<file path="config.mk">
export PLATFORM = asap7
export DESIGN_NAME = alu_flags
export DESIGN_NICKNAME = d
export VERILOG_FILES = /design/src/rtl/alu_flags_pkg.sv /design/src/rtl/alu_flags_daa.sv /design/src/rtl/alu_flags.sv
export SDC_FILE = /design/constraint.sdc
export NUM_CORES = 1
export LEC_CHECK = 0
export BUFFER_PORTS_ARGS = -buffer_cell BUFx2_ASAP7_75t_R
export CORE_MARGIN = 2
export CORE_UTILIZATION = 30
export CORNER = BC
export CTS_BUF_LIST = BUFx4_ASAP7_75t_R
export DETAILED_ROUTE_END_ITERATION = 7
export HOLD_SLACK_MARGIN = 3.0
export PLACE_DENSITY_LB_ADDON = 0.2
export SKIP_CTS_REPAIR_TIMING = 1
export SYNTH_ARGS = -nofsm -noshare
export SYNTH_HDL_FRONTEND = slang
export SYNTH_HIERARCHICAL = 1
export SYNTH_MINIMUM_KEEP_SIZE = 0
export SYNTH_SLANG_ARGS = --single-unit
</file>
<file path="constraint.sdc">
# times in ps, capacitances in fF
create_clock -name clk -period 392 [get_ports clk]
set_input_delay 19.6 -clock clk [delete_from_list [all_inputs] [get_ports clk]]
set_output_delay 19.6 -clock clk [all_outputs]
set_load 5 [all_outputs]
</file>
<file path="src/rtl/alu_flags_pkg.sv">
// Shared definitions for the flag register / carry-chain tracker.
package alu_flags_pkg;

  // Z/N/H flag source select
  typedef enum logic [1:0] {
    FSEL_KEEP = 2'd0,
    FSEL_ALU  = 2'd1,
    FSEL_CLR  = 2'd2,
    FSEL_SET  = 2'd3
  } fsel_e;

  // C flag source select; codes 6 and 7 are unused and behave as KEEP
  typedef enum logic [2:0] {
    CSEL_KEEP = 3'd0,
    CSEL_ALU  = 3'd1,
    CSEL_CLR  = 3'd2,
    CSEL_SET  = 3'd3,
    CSEL_INV  = 3'd4,
    CSEL_DAA  = 3'd5
  } csel_e;

  // Tracker state
  // state   | meaning
  // IDLE    | waiting for a flag command, cmd_ready high
  // RUN     | counting nibble passes, chaining carry
  typedef enum logic {
    ST_IDLE = 1'b0,
    ST_RUN  = 1'b1
  } state_e;

  localparam int FLAG_Z = 7;
  localparam int FLAG_N = 6;
  localparam int FLAG_H = 5;
  localparam int FLAG_C = 4;

  // Resolve a two-bit flag select against the current and ALU-derived value
  function automatic logic sel_flag(input logic [1:0] sel, input logic cur, input logic alu_v);
    case (sel)
      FSEL_ALU: sel_flag = alu_v;
      FSEL_CLR: sel_flag = 1'b0;
      FSEL_SET: sel_flag = 1'b1;
      default:  sel_flag = cur;
    endcase
  endfunction

endpackage

</file>
<file path="src/rtl/alu_flags_daa.sv">
// Combinational DAA correction operand and resulting carry.
module alu_daa (
  input  logic [7:0] acc_i,
  input  logic       n_i,
  input  logic       h_i,
  input  logic       c_i,
  output logic [7:0] adj_o,
  output logic       c_o
);

  logic hi_fix;
  logic lo_fix;

  // After a subtract only the recorded carries steer the correction
  always_comb begin
    if (n_i) begin
      hi_fix = c_i;
      lo_fix = h_i;
    end else begin
      hi_fix = c_i | (acc_i > 8'h99);
      lo_fix = h_i | (acc_i[3:0] > 4'd9);
    end
    adj_o = {1'b0, hi_fix, hi_fix, 1'b0, 1'b0, lo_fix, lo_fix, 1'b0};
    c_o   = hi_fix;
  end

endmodule

</file>
<file path="src/rtl/alu_flags.sv">
// SM83 flag register and inter-pass carry tracker for the nibble-serial ALU.
module alu_flags
  import alu_flags_pkg::*;
(
  input  logic       clk,
  input  logic       reset,
  input  logic       cmd_valid,
  output logic       cmd_ready,
  input  logic [2:0] cmd_passes,
  input  logic       cmd_ci,
  input  logic [1:0] cmd_zsel,
  input  logic [1:0] cmd_nsel,
  input  logic [1:0] cmd_hsel,
  input  logic [2:0] cmd_csel,
  input  logic       pass_valid,
  input  logic [3:0] alu_res,
  input  logic       alu_co,
  output logic       alu_ci,
  input  logic [7:0] acc,
  output logic [7:0] daa_adj,
  input  logic       f_we,
  input  logic [7:0] f_din,
  output logic [7:0] flags,
  output logic       busy,
  output logic       done
);

  state_e     state_q;
  logic [2:0] npass_q;
  logic [2:0] pass_cnt_q;
  logic       chain_q;
  logic       zacc_q;
  logic       hcap_q;
  logic       done_q;
  logic [1:0] zsel_q;
  logic [1:0] nsel_q;
  logic [1:0] hsel_q;
  logic [2:0] csel_q;
  logic [7:4] f_q;

  logic [7:4] f_d;
  logic       z_alu;
  logic       last_pass;
  logic       hcap_pass;
  logic       daa_c;
  logic       f_din_unused;

  assign f_din_unused = ^f_din[3:0];

  alu_daa u_daa (
    .acc_i (acc),
    .n_i   (f_q[FLAG_N]),
    .h_i   (f_q[FLAG_H]),
    .c_i   (f_q[FLAG_C]),
    .adj_o (daa_adj),
    .c_o   (daa_c)
  );

  // Flag values that would be committed if this cycle carries the final pass
  always_comb begin
    z_alu     = zacc_q & (alu_res == 4'd0);
    last_pass = (pass_cnt_q == (npass_q - 3'd1));
    hcap_pass = (pass_cnt_q == (npass_q - 3'd2));
    f_d[FLAG_Z] = sel_flag(zsel_q, f_q[FLAG_Z], z_alu);
    f_d[FLAG_N] = sel_flag(nsel_q, f_q[FLAG_N], 1'b0);
    f_d[FLAG_H] = sel_flag(hsel_q, f_q[FLAG_H], hcap_q);
    case (csel_q)
      CSEL_ALU: f_d[FLAG_C] = alu_co;
      CSEL_CLR: f_d[FLAG_C] = 1'b0;
      CSEL_SET: f_d[FLAG_C] = 1'b1;
      CSEL_INV: f_d[FLAG_C] = ~f_q[FLAG_C];
      CSEL_DAA: f_d[FLAG_C] = daa_c;
      default:  f_d[FLAG_C] = f_q[FLAG_C];
    endcase
  end

  // Command acceptance, pass counting, carry chaining and flag commit
  always_ff @(posedge clk) begin
    if (reset) begin
      state_q    <= ST_IDLE;
      npass_q    <= 3'd2;
      pass_cnt_q <= 3'd0;
      chain_q    <= 1'b0;
      zacc_q     <= 1'b1;
      hcap_q     <= 1'b0;
      done_q     <= 1'b0;
      zsel_q     <= FSEL_KEEP;
      nsel_q     <= FSEL_KEEP;
      hsel_q     <= FSEL_KEEP;
      csel_q     <= CSEL_KEEP;
      f_q        <= 4'h0;
    end else begin
      done_q <= 1'b0;
      if (f_we) begin
        // Direct load also abandons any operation in flight without a commit
        f_q     <= f_din[7:4];
        state_q <= ST_IDLE;
      end else begin
        case (state_q)
          ST_IDLE: begin
            if (cmd_valid) begin
              state_q    <= ST_RUN;
              npass_q    <= (cmd_passes == 3'd4) ? 3'd4 : 3'd2;
              pass_cnt_q <= 3'd0;
              chain_q    <= cmd_ci;
              zacc_q     <= 1'b1;
              zsel_q     <= cmd_zsel;
              nsel_q     <= cmd_nsel;
              hsel_q     <= cmd_hsel;
              csel_q     <= cmd_csel;
            end
          end
          ST_RUN: begin
            if (pass_valid) begin
              chain_q    <= alu_co;
              zacc_q     <= z_alu;
              pass_cnt_q <= pass_cnt_q + 3'd1;
              if (hcap_pass) hcap_q <= alu_co;
              if (last_pass) begin
                f_q     <= f_d;
                done_q  <= 1'b1;
                state_q <= ST_IDLE;
              end
            end
          end
          default: state_q <= ST_IDLE;
        endcase
      end
    end
  end

  assign cmd_ready = (state_q == ST_IDLE);
  assign busy      = (state_q != ST_IDLE);
  assign done      = done_q;
  assign alu_ci    = chain_q;
  assign flags     = {f_q, 4'b0000};

endmodule

</file>
## Yosys cells after proc, flatten, opt, wreduce, memory -nomap -nowiden

Cells that the tools add are included.

| cells by class | value |
|---|---|
| $add $sub $neg | 3 |
| $lt $le $gt $ge | 2 |
| equality and inequality tests | 19 |
| muxes and demuxes | 25 |
| bitwise operators | 7 |
| reduce and logical (&&, ||, !) cells | 18 |

Operator list:

| kind | count |
|---|---|
| AND reduction 4 bit | 5 |
| two-way mux 4 bit | 4 |
| == test 2 bit (second input constant) | 6 |
| two-way mux 1 bit | 10 |
| == test 3 bit (second input constant) | 3 |
| two-way mux 3 bit | 3 |
| greater-than comparator 8 bit (second input constant) | 1 |
| case mux 1 bit (2 select lines) | 4 |
| nonzero test 4 bit | 2 |
| == test 2 x 1 -> 1 bit (second input constant) | 3 |
| == test 3 x 2 -> 1 bit (second input constant) | 2 |
| == test 3 bit | 2 |
| case mux 1 bit (3 select lines) | 2 |
| case mux 3 bit (2 select lines) | 1 |
| AND reduction 3 bit | 2 |
| nonzero test 2 bit | 3 |
| nonzero test 6 bit | 1 |
| case mux 1 bit (5 select lines) | 1 |
| greater-than comparator 4 bit (second input constant) | 1 |
| logical NOT 4 bit | 1 |
| != test 2 bit (second input constant) | 2 |
| NOT 1 bit | 4 |
| OR reduction 2 bit | 2 |
| OR reduction 4 bit | 1 |
| 7 further kinds | 8 |

| word-level totals | value |
|---|---|
| flip-flop bits (word level) | 24 |
| bits of input ports | 39 |
| output and inout port bits | 20 |
| word-level logic and storage cells | 89 |

## Longest topological paths before layout

Gate-level depths: netlist of the first run.

| logic depth | value |
|---|---|
| depth after elaboration | 8 |
| depth in mapped cells | 8 |
| gate-level depth less buffers | 8 |

## Modules after synthesis

Netlist of the first run, hierarchy kept.

Modules (own cells, without submodules):

| module | times used | cells an instance | area each (sq um) | seq. area each (sq um) |
|---|---|---|---|---|
| alu_flags | 1 | 145 | 17.613 | 6.707 |
| alu_daa | 1 | 21 | 1.837 | 0.000 |

## Worst setup path before layout of the first run

OpenSTA, ideal clock, no wires.

| path | value |
|---|---|
| path kind | reg-to-reg |
| start | reg f_q[6] (netlist bit) |
| end | reg f_q[4] (netlist bit) |
| setup time | 10.1 ps |
| arrival | 190.4 ps |
| data required time | 381.9 ps |
| path slack | 191.5 ps |
| cell stages (with the launch flop) | 9 |
| path buffers | 0 |
| clock period less this slack | 200.5 ps |
| cells stage by stage | DFFHQNx1 INVx1 INVx1 OA31x2 AO21x2 AO21x1 OA21x2 OR5x1 OA211x2 |

| between the ends | value |
|---|---|
| cells in the longest elaborated chain, start to end | 6 |

Ends and longest elaborated chain:

| element | RTL line | text |
|---|---|---|
| from (decl) | alu_flags.sv:39 | `logic [7:4] f_q;` |
| from (signal assigned) | alu_flags.sv:96 | `f_q <= f_din[7:4];` |
| two-way mux 1 bit | alu_flags_daa.sv:16 | `if (n_i) begin` |
| named net daa_c | alu_flags.sv:45 | `logic daa_c;` |
| case mux 1 bit (5 select lines) | alu_flags.sv:67 | `case (csel_q)` |
| two-way mux 4 bit | alu_flags.sv:119 | `if (last_pass) begin` |
| two-way mux 4 bit | alu_flags.sv:114 | `if (pass_valid) begin` |
| two-way mux 4 bit | alu_flags.sv:99 | `case (state_q)` |
| two-way mux 4 bit | alu_flags.sv:94 | `if (f_we) begin` |

The timed path passes the listed nets, and every way through them passes these cells. The select of a mux whose other input is x is not followed.
A chain may end at the register's enable or synchronous reset.

## Final worst setup path of the first run

| path | value |
|---|---|
| start | reg npass_q[2] |
| end | reg f_q[4] (netlist bit) |

| between the ends | value |
|---|---|
| cells in the longest elaborated chain, start to end | 4 |

Ends and longest elaborated chain:

| element | RTL line | text |
|---|---|---|
| from (decl) | alu_flags.sv:29 | `logic [2:0] npass_q;` |
| from (signal assigned) | alu_flags.sv:103 | `npass_q <= (cmd_passes == 3'd4) ? 3'd4 : 3'd2;` |
| subtractor 3 x 1 -> 3 bit | alu_flags.sv:62 | `last_pass = (pass_cnt_q == (npass_q - 3'd1));` |
| == test 3 bit | alu_flags.sv:62 |  |
| nonzero test 2 bit (no source line) | -- |  |
| AND reduction 4 bit (no source line) | -- |  |

Every way passes these cells.

==> results of run 1 <==
[critical path, cell delays in order (launching register included)]
cell,delay (ps)
DFFHQNx1,49
XOR2x1,23
OR5x1,40
AO21x2,27
OR5x1,30
OA211x2,27
[area by class of cell]
cell class                      count  area, um2  area share
Clock buffer                        4     0.4082     0.01667
Inverter                           23      1.006     0.04107
Multi-Input combinational cell    100      10.32      0.4214
Sequential cell                    23      6.707      0.2738
Tap cell                           58      1.691     0.06905
Tie cell                            8     0.3499     0.01429
Timing Repair Buffer               55      4.010      0.1637
[how the worst min path moves through the flow]
stage	startpoint	end	slack, ps
after floorplan	f_din[5]	f_q[5]	26
after global placement	zacc_q	zacc_q	34
after detailed placement	zacc_q	zacc_q	35
after CTS	f_din[6]	f_q[6]	-5
after global routing	pass_valid	zacc_q	5
final	pass_valid	zacc_q	5
[routing by layer]
| metal | vias up | routed length [um] | global-route usage |
|---|---|---|---|
| M4 | 36 | 32 | 0.01889 |
| M2 | 781 | 202 | 0.08355 |
| M6 | 0 | 0 | 0 |
| M7 | - | 0 | 0 |
| M1 | 639 | - | - |
| M3 | 83 | 197 | 0.06839 |
| M5 | 0 | 32 | 0.01552 |
[kinds of logic after synthesis]
kind of cell / Yosys count / synth area share
simple gates: 52 / 0.2474
compound gates: 45 / 0.2571
buf+inv: 41 / 0.1199
flops: 23 / 0.3448
xor+xnor: 3 / 0.02624
other cells: 2 / 0.004498
[layout by cell type (no fill, tap or decap)]
cell type and count:
AOI221x1 2, NAND2x1 14, XOR2x2 1, AO21x2 2, OR3x1 7, OR4x1 4, OA21x2 12, AND2x2 6
OR2x2 4, TIELOx1 8, BUFx4 4, NOR3x1 1, AO21x1 11, OA211x2 14, XOR2x1 1, AOI21x1 1
AO32x1 1, AND4x1 1, OAI21x1 1, OR5x1 4, OA31x2 1, BUFx2 55, NOR2x1 5, DFFHQNx1 23
XNOR2x1 1, AND3x1 6, INVx1 23
[through the flow]
step / cell area (um2) / setup slack (ps) / std cells / total power [mW] / utilization
after floorplan: 19.71 / 191.5 / 172 / 0.1427 / -
after global placement: 23.43 / 190.1 / 258 / 0.1539 / 0.3744
after detailed placement: 23.43 / 190.0 / 258 / 0.1539 / 0.3744
after CTS: 23.84 / 194.7 / 262 / 0.2036 / 0.3809
after global routing: 24.49 / 189.5 / 271 / 0.2104 / 0.3914
final: 24.49 / 194.8 / 271 / 0.2039 / 0.3914
[state kept, by name, summed over array words and instances (netlist names)]
| name | count |
|---|---|
| f_q | 4 |
| alu_ci | 1 |
| zacc_q | 1 |
| npass_q | 2 |
| zsel_q | 2 |
| hcap_q | 1 |
| busy | 1 |
| csel_q | 3 |
| nsel_q | 2 |
| done | 1 |
| pass_cnt_q | 3 |
| hsel_q | 2 |
[where the power goes]
group | total, mW | internal, mW | switching (mW)
logic | 0.0547 | 0.0266 | 0.0281
registers | 0.0976 | 0.0935 | 0.00412
clock network | 0.0515 | 0.0245 | 0.0270
total | 0.204 | 0.145 | 0.0593
==> reports/qor.yml, run 1 <==
die:
  core.rowCount: 29
  die_area_um2: 145.2
  die_w_um: 12.05
  ioPinCount: 59
  coreArea_um2: 62.58
  die-height_um: 12.05
  start_util: 0.3108
sta:
  maxSlewViolCount: 0
  holdWs_ps: 5.011
  fin_setup_tns_ps: 0
  slew_headroom: 0.7646
  worst_pin_slew_ps: 75.32
  setup_viol: 0
  min_period_over_period: 0.5029
  finClkSkew_ps: 1.665
  fmax_mhz: 5072
  hold_violations: 0
  fin_crit_ps: 197.2
  rsz0062_at_grt: "false"
detailed_routing:
  viasPerCell: 5.679
  drc: 0
  drtPass1Iterations: 3
  routedWlPerCell_um: 1.712
  routed_wirelength_um: 464
  postRouteAntennaNets: 0
  num_vias: 1539
  dr.first_iter.drc_count: 42
clocking:
  cts_tree: "built"
  numCtsBuffers: 3
  htreeDepth: 1
  ctsLongestPathBuffers: 2
  clock-sinks: 23
  cts.clk_slew.worst_paths_ps: 18
  clk_latency_ps: 39
  cts_root_buf: "BUFx4"
final_layout:
  final_nets: 253
  synthToLayoutAreaGrowth_pct: 25.94
  nFillCells: 362
  drive_gt1_frac: 0.4648
  insertedDiodeCount: 0
yosys:
  async_flop_share: 0
  ys_top_cells_by_area: "DFFHQNx1, OA211x2, BUFx2"
  avgSynthCellArea_um2: 0.1172
  synth_flop_cell: "DFFHQNx1"
  ys_seq_area_frac: 0.3448
  synthCells: 166
  synth_largest_type_area_fraction: 0.3448
  yosys-top-cells-count: "DFFHQNx1, INVx1, BUFx2, NAND2x1, OA211x2"
  syn-cell-area_um2: 19.45
  synth_seq_cells: 23
  synth_top_area_cell: "DFFHQNx1"
  synth_cell_type_count: 27
  yosysWarnings: 33
worst_setup_path:
  r2r_start: "npass_q[2]"
  r2r_end: "f_q[4]"
  worstSetupEndpointType: "register"
  crit_fanout: 6
  path_class: "register to register"
  critPathArrivalTime_ps: 237
  reg2reg_depth: 5
  crit_required_ps: 431
  critPathCapture: "f_q[4]"
  start_kind: "register"
  regToRegSetupSlack_ps: 195
  cp-startpoint: "npass_q[2]"
placed_design:
  dp_hpwl_um: 375.5
  io_buffers: 46
  gp_congestion: 0.5706
grt:
  grt-ovfl-total: 0
  grt_pass1_wl_um: 728
  grt_pass1_vias: 1459
  grt_max_degree: 18
  gr-usage-all-layers: 0.03806
hold_path:
  whs_path_depth: 3
  hold_path.class: "input port to register"
outcome:
  outcome: "finished clean"
power_and_ir_drop:
  power_leakage_nw: 13.89
  irDropWorstVdd_v: 0.001943
  pwr_density_cell_mw_per_mm2: 8324
flow_run:
  maxCapViolCount: 0
Power figures use the tool's default switching activity.
==> inputs of run 2 (changes only) <==
- clock period: 392 -> 180 ps (I/O delays scaled with it)
==> reports/qor.yml, run 2 (synthesis results as in run 1) <==
detailed_routing:
  drtPass1Iterations: 2
  routed_wirelength_um: 486
  wl_m3_um: 216
  num_vias: 1636
  viasPerCell: 5.453
  drc: 0
  postRouteAntennaNets: 0
  wl_m2_um: 200
  routedWlPerCell_um: 1.620
  wl_m4_um: 36
  dr.first_iter.drc_count: 37
outcome:
  outcome: "finished, violations left"
  violations: "setup timing"
final_layout:
  final_nets: 282
  multi_input_area_um2: 10.32
  final_cell_mix: "BUFx2, DFFHQNx1, INVx1"
  nFillCells: 355
  regMostFlops: "f_q"
  synthToLayoutAreaGrowth_pct: 38.38
  regArea_um2: 6.721
  stdcell_area_um2: 26.91
  postLayoutCoreUtil: 0.4301
  largest_register_ffs: 4
  final_common_cell: "BUFx2"
  top_regs: "f_q: 4 flops, csel_q: 3 flops, pass_cnt_q: 3 flops"
  drive_gt1_frac: 0.5413
  final_cells: 300
  insertedDiodeCount: 0
worst_setup_path:
  path_cells: "XOR2x1 -> OR5x1 -> AO21x2 -> OR5x1 -> OA211x2"
  path_class: "register to register"
  r2r_start: "pass_cnt_q[2]"
  critPathMaxStageDelay_ps: 49
  reg2reg_depth: 5
  cp_slowest_cell: "DFFHQNx1"
  crit_required_ps: 219
  r2r_end: "f_q[4]"
  regToRegSetupSlack_ps: -2
  worstSetupEndpointType: "register"
  critPathArrivalTime_ps: 221
  start_kind: "register"
  crit_fanout: 3
  cp_common_cell: "OR5x1"
hold_path:
  hold_path.class: "input port to register"
  whs_path_depth: 3
  min_to: "csel_q[2]"
  hold_start: "cmd_csel[2]"
sta:
  worst_pin_slew_ps: 49.95
  setup_viol: 1
  hold_violations: 0
  slew_headroom: 0.8439
  rsz0062_at_grt: "true"
  maxSlewViolCount: 0
  finClkSkew_ps: 1.850
  min_period_over_period: 1.010
  fmax_mhz: 5503
  fin_setup_tns_ps: -1.734
  postLayoutSetupSlackWorst_ps: -1.734
  fin_crit_ps: 181.7
  holdWs_ps: 4.071
die:
  core.rowCount: 29
  ioPinCount: 59
  die_area_um2: 145.2
  start_util: 0.3108
  die-height_um: 12.05
  coreArea_um2: 62.58
  die_w_um: 12.05
clocking:
  ctsLongestPathBuffers: 2
  clk_latency_ps: 40
  clock-sinks: 23
  cts.clk_slew.worst_paths_ps: 18
  htreeDepth: 1
  cts_root_buf: "BUFx4"
  cts_tree: "built"
  numCtsBuffers: 3
placed_design:
  dpl.cell_count: 271
  io_buffers: 46
  place_area_um2: 24.61
  place_ws_ps: -8.027
  gp_congestion: 0.5435
  dp_hpwl_um: 406.1
grt:
  grt_pass1_vias: 1484
  grt_max_degree: 13
  gr-usage-all-layers: 0.03811
  grt_pass1_wl_um: 730
  grt-ovfl-total: 0
power_and_ir_drop:
  irDropWorstVdd_v: 0.003760
  power_frac_clock: 0.245
  switching_share: 0.2901
  pwr_density_cell_mw_per_mm2: 17080
  combPwrFrac: 0.292
  power.switching_mw: 0.1333
  internal_power_mw: 0.3263
  total_power_mw: 0.4596
  power_leakage_nw: 16.36
  seq_power_share: 0.463
flow_run:
  maxCapViolCount: 0
run 2: area by class of cell:
cell class	instances	area share
clock buffers	4	0.01517
inverters	23	0.03846
multi-input cells	100	0.3835
flip-flops and latches	23	0.2497
well taps	58	0.06284
tie cells	8	0.01300
repair buffers	84	0.2373
run 2: power by group through the flow:
stage / Combinational, mW / Clock (mW) / Sequential (mW)
after detailed placement: 0.123 / 0 / 0.220
after global placement: 0.123 / 0 / 0.220
after global routing: 0.140 / 0.121 / 0.213
after CTS: 0.123 / 0.115 / 0.213
after floorplan: 0.0916 / 0 / 0.220
final: 0.134 / 0.113 / 0.213
run 2: layer usage:
| metal | share of wire | global-route usage |
|---|---|---|
| M7 | 0 | 0 |
| M6 | 0 | 0 |
| M5 | 0.068 | 0.01524 |
| M4 | 0.074 | 0.01970 |
| M3 | 0.44 | 0.07229 |
| M2 | 0.41 | 0.07882 |
run 2: how the worst max path moves through the flow:
stage / cells after the start / to / slack (ps) / startpoint
6_report: 5 / f_q[4] / -2 / pass_cnt_q[2]
5_1_grt: 8 / f_q[4] / -6 / f_q[6]
4_1_cts: 6 / f_q[6] / -4 / npass_q[2]
3_5_place_dp: 5 / f_q[4] / -8 / npass_q[2]
3_3_place_gp: 5 / f_q[4] / -7 / npass_q[2]
2_1_floorplan: 5 / f_q[4] / -13 / pass_cnt_q[2]
run 2: critical path, delay by kind of cell, from the launching register on:
family / cells / cell delay (ps)
DFF: 1 / 49
and+or+nand+nor: 2 / 60
AOI/OAI and AO/OA: 2 / 49
xor gates and xnor gates: 1 / 23
==> inputs of run 3 (changes only) <==
==> constraint.sdc (replaced) <==
# times in ps, capacitances in fF
create_clock -name clk -period 180 [get_ports clk]
set_input_delay 36 -clock clk [delete_from_list [all_inputs] [get_ports clk]]
set_output_delay 36 -clock clk [all_outputs]
set_load 5 [all_outputs]
==> reports/qor.yml, run 3 (synthesis results as in run 1) <==
grt:
  gr-usage-all-layers: 0.03905
  grt_pass1_vias: 1523
  grt_max_degree: 16
  grt-ovfl-total: 0
  grt_pass1_wl_um: 739
final_layout:
  insertedDiodeCount: 0
  final_common_cell: "BUFx2"
  synthToLayoutAreaGrowth_pct: 32.76
  nFillCells: 357
  multi_input_area_um2: 10.38
  regArea_um2: 6.736
  top_regs: "f_q: 4 flops, csel_q: 3 flops, pass_cnt_q: 3 flops"
  final_nets: 261
  largest_register_ffs: 4
  final_cell_mix: "BUFx2, DFFHQNx1, INVx1"
  regMostFlops: "f_q"
  drive_gt1_frac: 0.5113
die:
  coreArea_um2: 62.58
  ioPinCount: 59
  die_area_um2: 145.2
  die_w_um: 12.05
  start_util: 0.3108
  die-height_um: 12.05
  core.rowCount: 29
clocking:
  numCtsBuffers: 3
  htreeDepth: 1
  clk_latency_ps: 40
  cts.clk_slew.worst_paths_ps: 19
  clock-sinks: 23
  ctsLongestPathBuffers: 2
  cts_tree: "built"
  cts_root_buf: "BUFx4"
detailed_routing:
  routedWlPerCell_um: 1.738
  viasPerCell: 5.717
  drtPass1Iterations: 3
  postRouteAntennaNets: 0
  dr.first_iter.drc_count: 23
  num_vias: 1595
  routed_wirelength_um: 485
  drc: 0
placed_design:
  io_buffers: 46
  place_ws_ps: -27.41
  dp_hpwl_um: 404.3
  gp_congestion: 0.5504
sta:
  worst_pin_slew_ps: 40.85
  fin_crit_ps: 197.8
  hold_violations: 0
  setup_viol: 7
  maxSlewViolCount: 0
  slew_headroom: 0.8723
  postLayoutSetupSlackWorst_ps: -17.77
  min_period_over_period: 1.099
  holdWs_ps: 11.56
  finClkSkew_ps: 1.832
  fmax_mhz: 5056
  fin_setup_tns_ps: -67.16
  rsz0062_at_grt: "true"
hold_path:
  hold_path.class: "input port to register"
outcome:
  violations: "setup timing"
  outcome: "finished, violations left"
worst_setup_path:
  crit_required_ps: 144
  critPathMaxStageDelay_ps: 43
  start_kind: "register"
  path_cells: "INVx2 -> INVx2 -> OA31x2 -> AO21x2 -> BUFx6f -> BUFx6f"
  critPathArrivalTime_ps: 162
  path_class: "register to primary output"
  cp_slowest_cell: "DFFHQNx1"
  crit_fanout: 2
  worstSetupEndpointType: "primary output"
power_and_ir_drop:
  total_power_mw: 0.4585
  irDropWorstVdd_v: 0.003429
  pwr_density_cell_mw_per_mm2: 17760
  power_leakage_nw: 16.03
flow_run:
  maxCapViolCount: 0
run 3: final cells by class:
| class | instances | share of cell area |
|---|---|---|
| multi-input cells | 100 | 0.4020 |
| flip-flops and latches | 23 | 0.2609 |
| repair buffers | 63 | 0.2016 |
| well taps | 58 | 0.06550 |
| inverters | 23 | 0.04065 |
| clock buffers | 4 | 0.01581 |
| tie cells | 8 | 0.01355 |
run 3: per-stage QoR:
stage,cell area (um2),util,std cells
2_1_floorplan,19.83,-,172
3_3_place_gp,24.67,0.3942,271
3_5_place_dp,24.67,0.3942,271
4_1_cts,25.08,0.4007,275
5_1_grt,25.82,0.4126,279
6_report,25.82,0.4126,279
run 3: final timing paths:
path / cells after the start / end / from / slack [ps]
setup / recovery: 6 / daa_adj[5] / f_q[6] / -18
hold / removal: 3 / f_q[5] / f_din[5] / 12
setup reg to reg: 8 / f_q[4] / f_q[6] / -1
hold reg to reg: 1 / zacc_q / zacc_q / 34
run 3: layer usage:
layer	routed length, um	GRT usage	vias up
M6	0	0	0
M4	35	0.01916	41
M3	223	0.07476	75
M7	0	0	-
M2	191	0.07813	825
M5	34	0.01884	0
M1	-	-	654
run 3: power by group:
part           switching (mW)  internal, mW  leakage [nW]  total [mW]
Combinational          0.0642        0.0681          12.0       0.132
Sequential            0.00911         0.204          3.75       0.213
Clock                  0.0601        0.0534         0.304       0.113
run 3: critical path: cells and delay by family (launching register included):
family,cells,cell delay (ps)
compound gates,2,37
buf+inv,4,40
flops,1,43
